**config.mk**
```make
export PLATFORM = asap7
export DESIGN_NAME = deser_rx
export DESIGN_NICKNAME = d
export VERILOG_FILES = /design/src/rtl/deser_pkg.sv /design/src/rtl/deser_frame_cnt.sv /design/src/rtl/deser_rx.sv
export SDC_FILE = /design/constraint.sdc
export NUM_CORES = 1
export LEC_CHECK = 0
export BUFFER_PORTS_ARGS = -buffer_cell BUFx2_ASAP7_75t_R
export CAP_MARGIN = 10
export CORE_ASPECT_RATIO = 1.75
export CORE_MARGIN = 1
export CORE_UTILIZATION = 57
export CORNER = TC
export CTS_BUF_LIST = BUFx16f_ASAP7_75t_R
export CTS_CLUSTER_DIAMETER = 25
export CTS_CLUSTER_SIZE = 12
export DETAILED_ROUTE_END_ITERATION = 10
export PLACE_DENSITY = 0.77
export SLEW_MARGIN = 40
export SYNTH_ARGS = -nofsm -noshare
export SYNTH_HDL_FRONTEND = slang
export SYNTH_SLANG_ARGS = --single-unit
```
**constraint.sdc**
```tcl
# times in ps, capacitances in fF
create_clock -name clock_40 -period 290 [get_ports clock_40]
set_input_delay 58 -clock clock_40 [delete_from_list [all_inputs] [get_ports clock_40]]
set_output_delay 58 -clock clock_40 [all_outputs]
set_load 2 [all_outputs]
```
**src/rtl/deser_pkg.sv**
```systemverilog
// Shared types and helpers for the deser_rx serial receiver.
package deser_pkg;

  typedef enum logic [1:0] {HUNT, VERIFY, LOCKED} state_t;

  localparam logic [7:0] DEFAULT_SYNC = 8'hBC;

  // Even parity of a word zero-extended to 32 bits; padding does not change XOR.
  function automatic logic even_par(input logic [31:0] word);
    return ^word;
  endfunction

endpackage

```
**src/rtl/deser_frame_cnt.sv**
```systemverilog
// Bit-position counter for deser_rx: wrap pulse at the end of each frame and a flag
// marking the trailing parity slot when parity framing is enabled.
module deser_frame_cnt #(
  parameter int WIDTH  = 8,
  parameter bit PAR_EN = 1'b0
) (
  input  logic clock_40,
  input  logic reset,
  input  logic enable,
  input  logic run,
  input  logic restart,
  output logic wrap,
  output logic par_slot
);

  localparam int CW    = $clog2(WIDTH + 1);
  localparam int LAST  = PAR_EN ? WIDTH : WIDTH - 1;
  // With parity, a sync caught while hunting still owes its parity bit, so restart there.
  localparam int START = PAR_EN ? WIDTH : 0;

  logic [CW-1:0] bitcnt_q, bitcnt_d;

  assign wrap     = enable && run && (bitcnt_q == CW'(LAST));
  assign par_slot = PAR_EN && (bitcnt_q == CW'(WIDTH));

  always_comb begin
    bitcnt_d = '0;
    if (enable) begin
      if (restart)           bitcnt_d = CW'(START);
      else if (run && !wrap) bitcnt_d = bitcnt_q + CW'(1);
    end
  end

  always_ff @(posedge clock_40 or posedge reset) begin
    if (reset) bitcnt_q <= '0;
    else       bitcnt_q <= bitcnt_d;
  end

endmodule

```
**src/rtl/deser_rx.sv**
```systemverilog
// Serial-to-parallel receiver: hunts a sync word, locks after LOCK_COUNT in-frame syncs,
// then strobes out words. Define DESER_PARITY_EN for a trailing even-parity bit per word.
module deser_rx
  import deser_pkg::*;
#(
  parameter int               WIDTH      = 8,
  parameter logic [WIDTH-1:0] SYNC_WORD  = WIDTH'(DEFAULT_SYNC),
  parameter int               LOCK_COUNT = 3
) (
  input  logic             clock_40,
  input  logic             reset,
  input  logic             enable,
  input  logic             data_in,
  output logic [WIDTH-1:0] data_out,
  output logic             data_valid,
  output logic             locked,
  output logic             align_err
`ifdef DESER_PARITY_EN
  ,
  output logic             parity_err
`endif
);

`ifdef DESER_PARITY_EN
  localparam bit PAR_EN = 1'b1;
`else
  localparam bit PAR_EN = 1'b0;
`endif
  localparam int SCW = $clog2(LOCK_COUNT + 1);

  state_t           state_q, state_d;
  logic [WIDTH-1:0] sr_q, sr_d;
  logic [SCW-1:0]   synccnt_q, synccnt_d;
  logic [WIDTH-1:0] data_out_q, data_out_d;
  logic             data_valid_q, data_valid_d;
  logic             align_err_q, align_err_d;
  logic             locked_q, locked_d;
`ifdef DESER_PARITY_EN
  logic             parity_err_q, parity_err_d;
`endif

  logic [WIDTH-1:0] nsr, word;
  logic             wrap, par_slot, par_ok, restart, run;

  assign nsr    = {sr_q[WIDTH-2:0], data_in};
  // In the parity slot the completed word is already in sr; data_in is its parity bit.
  assign word   = par_slot ? sr_q : nsr;
  assign par_ok = !par_slot || (data_in == even_par(32'(sr_q)));
  assign run    = (state_q != HUNT);

  deser_frame_cnt #(.WIDTH(WIDTH), .PAR_EN(PAR_EN)) u_frame_cnt (
    .clock_40 (clock_40),
    .reset    (reset),
    .enable   (enable),
    .run      (run),
    .restart  (restart),
    .wrap     (wrap),
    .par_slot (par_slot)
  );

  always_comb begin
    state_d      = state_q;
    sr_d         = sr_q;
    synccnt_d    = synccnt_q;
    data_out_d   = data_out_q;
    data_valid_d = 1'b0;
    align_err_d  = 1'b0;
    restart      = 1'b0;
`ifdef DESER_PARITY_EN
    parity_err_d = 1'b0;
`endif
    if (!enable) begin
      state_d   = HUNT;
      synccnt_d = '0;
    end else begin
      sr_d = nsr;
      unique case (state_q)
        HUNT: begin
          if (nsr == SYNC_WORD) begin
            restart = 1'b1;
`ifdef DESER_PARITY_EN
            // This sync is only counted once its parity slot checks out.
            state_d   = VERIFY;
            synccnt_d = '0;
`else
            synccnt_d = SCW'(1);
            state_d   = (LOCK_COUNT == 1) ? LOCKED : VERIFY;
`endif
          end
        end
        VERIFY: begin
          if (wrap) begin
            if ((word == SYNC_WORD) && par_ok) begin
              synccnt_d = synccnt_q + SCW'(1);
              if (synccnt_d == SCW'(LOCK_COUNT)) state_d = LOCKED;
            end else begin
              state_d     = HUNT;
              synccnt_d   = '0;
              align_err_d = 1'b1;
            end
          end
        end
        LOCKED: begin
          if (wrap && (word != SYNC_WORD)) begin
            data_out_d   = word;
            data_valid_d = 1'b1;
`ifdef DESER_PARITY_EN
            parity_err_d = !par_ok;
`endif
          end
        end
        default: state_d = HUNT;
      endcase
    end
    locked_d = (state_d == LOCKED);
  end

  always_ff @(posedge clock_40 or posedge reset) begin
    if (reset) begin
      state_q      <= HUNT;
      sr_q         <= '0;
      synccnt_q    <= '0;
      data_out_q   <= '0;
      data_valid_q <= 1'b0;
      align_err_q  <= 1'b0;
      locked_q     <= 1'b0;
`ifdef DESER_PARITY_EN
      parity_err_q <= 1'b0;
`endif
    end else begin
      state_q      <= state_d;
      sr_q         <= sr_d;
      synccnt_q    <= synccnt_d;
      data_out_q   <= data_out_d;
      data_valid_q <= data_valid_d;
      align_err_q  <= align_err_d;
      locked_q     <= locked_d;
`ifdef DESER_PARITY_EN
      parity_err_q <= parity_err_d;
`endif
    end
  end

  assign data_out   = data_out_q;
  assign data_valid = data_valid_q;
  assign align_err  = align_err_q;
  assign locked     = locked_q;
`ifdef DESER_PARITY_EN
  assign parity_err = parity_err_q;
`endif

endmodule

```
==> results of run 1 <==
## power groups by stage
stage	Combinational [mW]	Clock, mW	Sequential (mW)
after floorplan	0.0169	0	0.0764
after global placement	0.0184	0	0.0770
after detailed placement	0.0188	0	0.0772
after CTS	0.0189	0.108	0.0759
after global routing	0.0203	0.110	0.0761
final	0.0190	0.107	0.0759
## cells in the mapped netlist (all sizes together)
master     count
OA211          2
AND2           3
AO21           9
AOI211         1
NOR3           1
NAND2         10
AND4           1
XOR2           1
OR4            4
BUF            4
OA21          16
AOI21          1
OAI21          1
OR5            1
AND3           9
TIEHI          1
DFFASRHQN     25
INV           25
OR3            4
NOR2           3
## logic make-up (layout without fill, tap and decap cells)
family / after synthesis / count (layout) / share of synthesized area
flops: 25 / 25 / 0.529
compound gates: 30 / 30 / 0.171
buf+inv: 29 / 45 / 0.0904
other cells: 1 / 25 / 0.00244
xor+xnor: 1 / 1 / 0.00896
simple gates: 36 / 36 / 0.198
## worst register-to-register path, stage by stage (launching register included)
cell	delay [ps]
DFFASRHQNx1	74
NAND2x1	25
AND2x2	31
OA211x2	52
NAND2x2	31
OA21x2	28
## registers in the layout, indices dropped and copies added (netlist names)
name,cells
data_valid,1
state_q,1
align_err,1
data_out,8
sr_q,7
u_frame_cnt.bitcnt_q,4
synccnt_q,2
locked,1
## layout make-up
type                    count  area, µm²
fillers                   165       8.08
well taps                  54       1.57
tie cells                  25       1.09
clock buffers               3      0.962
clock inverters             1     0.0437
repair buffers             16       1.20
multi-input cells          67       6.77
flip-flops and latches     25       9.48
inverters                  25       1.12
## layer usage
metal,global-route usage,vias to the layer above,share of wire
M2,0.124,607,0.29
M4,0.0169,12,0.073
M5,0.0300,0,0.042
M1,-,450,-
M7,0,-,0
M3,0.157,50,0.58
M6,0,0,0
## placed cells by master, fill, tap and decap left out, types with 2 or more instances in the layout
cell type	Yosys	final
DFFASRHQNx1	25	25
BUFx3	0	2
NOR2x1	2	2
OA211x2	2	2
NAND2x1	9	9
OR4x1	4	4
AND3x1	9	9
BUFx16f	0	3
INVx2	1	2
AND2x2	2	2
OR3x1	3	3
OA21x2	16	16
INVx1	24	24
TIEHIx1	1	25
AO21x1	9	9
BUFx2	1	14
## worst paths after layout
path,endpoint,depth (start not counted),from
min in group clock_40,data_out[0],2,data_in
worst min register to register,data_out[7],1,data_out[7]
max in group asynchronous,sr_q[1],2,reset
worst max-delay path,data_out[5],5,locked
worst min-delay path,u_frame_cnt.bitcnt_q[1],2,reset
worst max register to register,data_out[5],5,locked
==> flow_metrics.tcl, run 1 <==
set metrics [dict create \
    outcome "completed" \
    slowest_stage "DFFASRHQNx1" \
    wl_m4_um 21 \
    htreeDepth 1 \
    leakagePower_nw 16.3 \
    rrSetupSlack_ps 31 \
    setup_tns_ps 0 \
    io_pins 15 \
    maxCapViolations 0 \
    skew_ps 1.77 \
    antenna_cells 0 \
    pwr_density_cell_nw_per_um2 9090 \
    comb_power_share 0.094 \
    wl_m3_um 169 \
    vias 1119 \
    hold_ws_ps 44.8 \
    postPlaceCellArea_um2 21.2 \
    fin_cells 216 \
    required_ps 309 \
    avgSynthCellArea_um2 0.147 \
    hpwl_um 223 \
    worstMarginPinSlew_ps 104 \
    setup_viol 0 \
    synth_warnings 1 \
    synth_top_area_cell "DFFASRHQNx1" \
    fin_crit_ps 259 \
    irDropWorstVdd_v 0.00416 \
    ctsHoldBuffers 0 \
    routabilityCongestion 0.514 \
    core_area_um2 30.3 \
    grt_use_total 0.0686 \
    fin_util 0.734 \
    layout-drive-gt1-share 0.284 \
    finalHoldViolCount 0 \
    synth-seq-cells 25 \
    final_nets 167 \
    p_int_mw 0.151 \
    finalPower_mw 0.202 \
    rsz0062_at_grt "false" \
    slew_viol_final 0 \
    die_h_um 9.41 \
    overflow 0 \
    mappedNetlistArea_um2 17.9 \
    drt-m2-wl_um 85 \
    fp.dieW_um 6.24 \
    power_switching_mw 0.0507 \
    ys_types 26 \
    swShare 0.251 \
    routed_wl_um 289 \
    cp-start-kind "flop" \
    worstPathCellList "NAND2x1 -> AND2x2 -> OA211x2 -> NAND2x2 -> OA21x2" \
    clk_path_buf_depth 2 \
    cts_resized 0 \
    detail-route-antenna-nets 0 \
    path_clk_slew_ps 11 \
    grt_pass1_vias 1157 \
    place_inst 212 \
    start_util 0.591 \
    grt_max_degree 26 \
    path_buf_inv 0 \
    die_area_um2 58.7 \
    path_max_fanout 9 \
    synth_top_area_frac 0.529 \
    fin_ws_ps 30.6 \
    yosys-top-cells-area "DFFASRHQNx1 (53%), OA21x2 (9.1%), INVx1 (5.9%), AND3x1 (4.4%), AO21x1 (4.4%)" \
    pre_cts_ws_ps 33.8 \
    synthCells 122 \
    drt-pass1-iter-count 4 \
    cp-end-kind "flop" \
    drtIter0Drc 22 \
    clock-sinks 25 \
    drc 0 \
    viasPerCell 5.18 \
    rows 27 \
    hp-class "primary input to asynchronous set/reset pin" \
    port_buffers 14 \
    cts_setup_buffers 0 \
    crit_arrival_ps 278 \
    post_drt_wl_per_cell_um 1.34 \
    grt_pass1_wl_um 501 \
    cpPeakStageDelay_ps 74 \
    finalInstanceArea_um2 22.2 \
    final.period_utilization 0.895 \
    relSlewSlack 0.676 \
    clockPowerShare 0.530 \
    numCtsBuffers 3 \
    fmax_ghz 3.85 \
    area_growth_pct 24.2 \
    pwr-share-seq 0.376 \
    clk_latency_ps 37 \
    clockRootBuffer "BUFx16f" \
    crit_type "flop to flop" \
    cts_tree "done" \
    synth-seq-area-share 0.529 \
    cp_top_family "simple AND/OR/NAND/NOR gates" \
]
No activity file was read; power rests on OpenSTA's default activity.
==> inputs of run 2 (changes only) <==
--- a/config.mk
+++ b/config.mk
@@ -7,7 +7,6 @@
 export LEC_CHECK = 0
 export BUFFER_PORTS_ARGS = -buffer_cell BUFx2_ASAP7_75t_R
 export CAP_MARGIN = 10
-export CORE_ASPECT_RATIO = 1.75
 export CORE_MARGIN = 1
 export CORE_UTILIZATION = 57
 export CORNER = TC
==> run 2 against run 1 <==
Combinational power barely moved. Register-to-register slack barely moved. Clock power rose by 4%. Total power rose by 2.0%. Fmax fell by 0.51%. Clock skew fell by 0.11 ps. Routed wire length fell by 2.4%. Critical path depth did not move. Sequential share of layout area rose by 0.57 points. Largest cell class unchanged. Final cell count fell by 6.0%. Global-route usage fell by 0.48 points. Core utilization fell by 0.29 points. Critical endpoint is now data_out[0].
==> flow_metrics.tcl, run 2 (synthesis gave the netlist of run 1 again) <==
set metrics [dict create \
    routabilityCongestion 0.499 \
    io_pins 15 \
    hpwl_um 216 \
    multiInputGateArea_um2 6.77 \
    hold_ws_ps 49.2 \
    rsz0062_at_grt "false" \
    drc 0 \
    worstMarginPinSlew_ps 75.3 \
    rrSetupSlack_ps 29 \
    viasPerCell 5.64 \
    clockPowerShare 0.539 \
    clk_latency_ps 37 \
    core_area_um2 30.0 \
    grt_use_total 0.0638 \
    cts_resized 0 \
    antenna_cells 0 \
    port_buffers 14 \
    drt-pass1-iter-count 2 \
    overflow 0 \
    grt_pass1_wl_um 479 \
    setup_tns_ps 0 \
    largest_reg_flops 8 \
    crit_type "flop to flop" \
    grt_max_degree 26 \
    numCtsBuffers 3 \
    swShare 0.259 \
    fmax_ghz 3.83 \
    die_h_um 7.60 \
    ctsHoldBuffers 0 \
    crit_arrival_ps 280 \
    area_growth_pct 22.6 \
    drtIter0Drc 26 \
    vias 1144 \
    setup_viol 0 \
    clockRootBuffer "BUFx16f" \
    die_area_um2 57.8 \
    finalHoldViolCount 0 \
    cp-end-kind "flop" \
    comb_power_share 0.093 \
    clock-sinks 25 \
    slew_viol_final 0 \
    power_switching_mw 0.0535 \
    post_drt_wl_per_cell_um 1.39 \
    final.period_utilization 0.899 \
    pwr_density_cell_nw_per_um2 9390 \
    ff_latch_area_um2 9.48 \
    rows 20 \
    rr_worst_depth 5 \
    fin_crit_ps 261 \
    path_max_fanout 9 \
    endpoint "data_out[0]" \
    p_int_mw 0.153 \
    irDropWorstVdd_v 0.00919 \
    n_fill_cell 155 \
    relSlewSlack 0.765 \
    fp.dieW_um 7.60 \
    cts_setup_buffers 0 \
    r2r-start "u_frame_cnt.bitcnt_q[0]" \
    grt_pass1_vias 1085 \
    regToRegEndpoint "data_out[0]" \
    clk_path_buf_depth 2 \
    fin_util 0.731 \
    final_nets 168 \
    pwr-share-seq 0.368 \
    hold_depth 2 \
    finalPower_mw 0.206 \
    cts_tree "done" \
    leakagePower_nw 16.5 \
    detail-route-antenna-nets 0 \
    layout_common_cells "DFFASRHQNx1 (25), TIEHIx1 (25), INVx1 (24)" \
    htreeDepth 1 \
    layout-drive-gt1-share 0.288 \
    hp-class "primary input to flop" \
    skew_ps 1.66 \
    start_util 0.596 \
    maxCapViolations 0 \
    routed_wl_um 282 \
    outcome "completed" \
    cp-start-kind "flop" \
    path_clk_slew_ps 11 \
    startpoint "u_frame_cnt.bitcnt_q[0]" \
    required_ps 309 \
]
-- run 2: cell count changes in the layout (fill, tap and decap cells not counted) --
cell / previous run / this run
BUFx3: 2 / 3
INVx4: 0 / 1
INVx2: 2 / 1
-- run 2: layer usage --
metal	vias to the layer above	GRT usage	wire length, µm
M2	617	0.144	110
M4	14	0.0185	24
M6	0	0	0
M1	452	-	-
M3	61	0.127	137
M5	0	0.0247	10
M7	-	0	0
-- run 2: layout make-up --
class,instances,share of cell area
tap,40,0.0532
multi-input combinational,67,0.308
clock buffer,3,0.0439
tie,25,0.0498
inverter,25,0.0505
clock inverter,1,0.00399
timing repair buffer,17,0.0585
sequential,25,0.432
-- run 2: stage by stage --
stage	setup WS [ps]	std cells	instance area, µm²
after floorplan	44.0	146	19.0
after global placement	38.4	199	20.9
after detailed placement	34.7	199	20.9
after CTS	32.1	203	21.9
after global routing	21.2	203	21.9
final	29.2	203	21.9
-- run 2: how the worst min path moves through the flow --
| stage | startpoint | endpoint | slack [ps] |
|---|---|---|---|
| after floorplan | data_out[7] | data_out[7] | 56 |
| after global routing | data_in | sr_q[0] | 48 |
| after CTS | data_in | sr_q[0] | 49 |
| after detailed placement | data_out[7] | data_out[7] | 59 |
| after global placement | data_out[7] | data_out[7] | 59 |
| final | data_in | sr_q[0] | 49 |
-- run 2: worst max-delay path, cell delays in order (launching register included) --
cell and delay, ps:
DFFASRHQNx1 70, OR3x2 36, NOR2x2 18, OA211x2 57
NAND2x2 31, OA21x2 28
-- run 2: power groups by stage --
stage	sequential (mW)	combinational (mW)	clock (mW)
floorplan	0.0764	0.0169	0
global placement	0.0769	0.0189	0
finish	0.0758	0.0192	0.111
global route	0.0760	0.0204	0.115
detailed placement	0.0771	0.0189	0
CTS	0.0758	0.0191	0.112
==> inputs of run 3 (changes only) <==
--- a/config.mk
+++ b/config.mk
@@ -14,8 +14,7 @@
 export CTS_CLUSTER_DIAMETER = 25
 export CTS_CLUSTER_SIZE = 12
 export DETAILED_ROUTE_END_ITERATION = 10
-export PLACE_DENSITY = 0.77
-export SLEW_MARGIN = 40
+export PLACE_DENSITY = 0.84
 export SYNTH_ARGS = -nofsm -noshare
 export SYNTH_HDL_FRONTEND = slang
 export SYNTH_SLANG_ARGS = --single-unit
==> run 3 against run 2 <==
Global-route usage decreased by 0.20 points. Non-clock buffer count decreased by 1. Via count increased by 1.8%. Sequential power about the same. Sequential cell count unchanged. Core utilization decreased by 0.29 points. Register-to-register slack improved by 2 ps. Critical endpoint is now data_out[2].
==> flow_metrics.tcl, run 3 (synthesis gave the netlist of run 1 again) <==
set metrics [dict create \
    layout-drive-gt1-share 0.284 \
    fin_ws_ps 31.4 \
    path_clk_slew_ps 12 \
    fp.dieW_um 7.60 \
    viasPerCell 5.77 \
    numCtsBuffers 3 \
    grt_pass1_wl_um 464 \
    htreeDepth 1 \
    worstPathCellList "OR3x2 -> NOR2x2 -> OA211x2 -> NAND2x2 -> OA21x2" \
    pre_cts_ws_ps 34.9 \
    p_int_mw 0.152 \
    detail-route-antenna-nets 0 \
    wl_m3_um 140 \
    cpPeakStageDelay_ps 70 \
    comb_power_share 0.092 \
    maxCapViolations 0 \
    cts_setup_buffers 0 \
    hold_ws_ps 49.0 \
    startpoint "u_frame_cnt.bitcnt_q[0]" \
    final_nets 167 \
    required_ps 309 \
    cp-start-kind "flop" \
    slowest_stage "DFFASRHQNx1" \
    grt_use_total 0.0618 \
    crit_arrival_ps 278 \
    drt-m2-wl_um 100 \
    hold_depth 2 \
    rr_worst_depth 5 \
    skew_ps 1.98 \
    routabilityCongestion 0.488 \
    hp-start "data_in" \
    clock-sinks 25 \
    drc 0 \
    finalHoldViolCount 0 \
    die_area_um2 57.8 \
    pwr-share-seq 0.368 \
    cts_tree "done" \
    worstMarginPinSlew_ps 205 \
    clk_latency_ps 37 \
    fin_util 0.728 \
    setup_tns_ps 0 \
    overflow 0 \
    io_pins 15 \
    grt_pass1_vias 1049 \
    grt_max_degree 26 \
    setup_viol 0 \
    fmax_ghz 3.87 \
    leakagePower_nw 16.4 \
    start_util 0.596 \
    wl_m4_um 26 \
    hold_path_end "sr_q[0]" \
    rsz0062_at_grt "false" \
    clockRootBuffer "BUFx16f" \
    final.period_utilization 0.892 \
    r2r-start "u_frame_cnt.bitcnt_q[0]" \
    hp-class "primary input to flop" \
    area_growth_pct 22.1 \
    hpwl_um 211 \
    clockPowerShare 0.540 \
    cts_resized 0 \
    port_buffers 14 \
    clk_path_buf_depth 2 \
    cp-end-kind "flop" \
    post_drt_wl_per_cell_um 1.38 \
    drt-pass1-iter-count 3 \
    regToRegEndpoint "data_out[2]" \
    path_max_fanout 9 \
    finalPower_mw 0.206 \
    pwr_density_cell_nw_per_um2 9420 \
    largest_reg_flops 8 \
    crit_type "flop to flop" \
    fin_crit_ps 259 \
    swShare 0.259 \
    rows 20 \
    drtIter0Drc 34 \
    core_area_um2 30.0 \
    routed_wl_um 279 \
    vias 1165 \
    power_switching_mw 0.0533 \
    irDropWorstVdd_v 0.00808 \
    layout_common_cells "DFFASRHQNx1 (25), TIEHIx1 (25), INVx1 (24)" \
    relSlewSlack 0.359 \
    slew_viol_final 0 \
    rrSetupSlack_ps 31 \
    ctsHoldBuffers 0 \
    outcome "completed" \
    die_h_um 7.60 \
    antenna_cells 0 \
]
-- run 3: critical path, delay by kind of cell (launching register included) --
| kind | cells | cell delay [ps] |
|---|---|---|
| AOI/OAI and AO/OA | 2 | 85 |
| and+or+nand+nor | 3 | 84 |
| DFF | 1 | 70 |
-- run 3: worst max-delay path by stage --
| stage | end | slack [ps] |
|---|---|---|
| after floorplan | data_out[0] | 44 |
| after global placement | data_out[0] | 39 |
| after detailed placement | data_out[6] | 35 |
| after CTS | data_out[6] | 33 |
| after global routing | data_out[1] | 25 |
| final | data_out[2] | 31 |
-- run 3: metrics by stage --
step / area [µm²] / cells
global route: 21.9 / 202
floorplan: 19.0 / 146
finish: 21.9 / 202
global placement: 20.8 / 198
CTS: 21.9 / 202
detailed placement: 20.8 / 198
-- run 3: metal layers --
layer	global-route usage	share of wire	vias to the layer above
M1	-	-	450
M2	0.135	0.36	637
M3	0.125	0.50	64
M4	0.0185	0.093	14
M5	0.0255	0.039	0
M6	0	0	0
M7	0	0	-
-- run 3: final cells by class --
class	count	area, µm²
repair buffers	16	1.20
flip-flops and latches	25	9.48
tie cells	25	1.09
inverters	25	1.11
multi-input cells	67	6.77
well taps	40	1.17
clock inverters	1	0.0875
clock buffers	3	0.962
fillers	146	8.18
-- run 3: power by group through the flow --
stage          sequential, mW  clock (mW)  combinational (mW)
2_1_floorplan          0.0764           0              0.0169
3_3_place_gp           0.0770           0              0.0185
3_5_place_dp           0.0771           0              0.0186
4_1_cts                0.0758       0.112              0.0188
5_1_grt                0.0760       0.114              0.0201
6_report               0.0757       0.111              0.0190
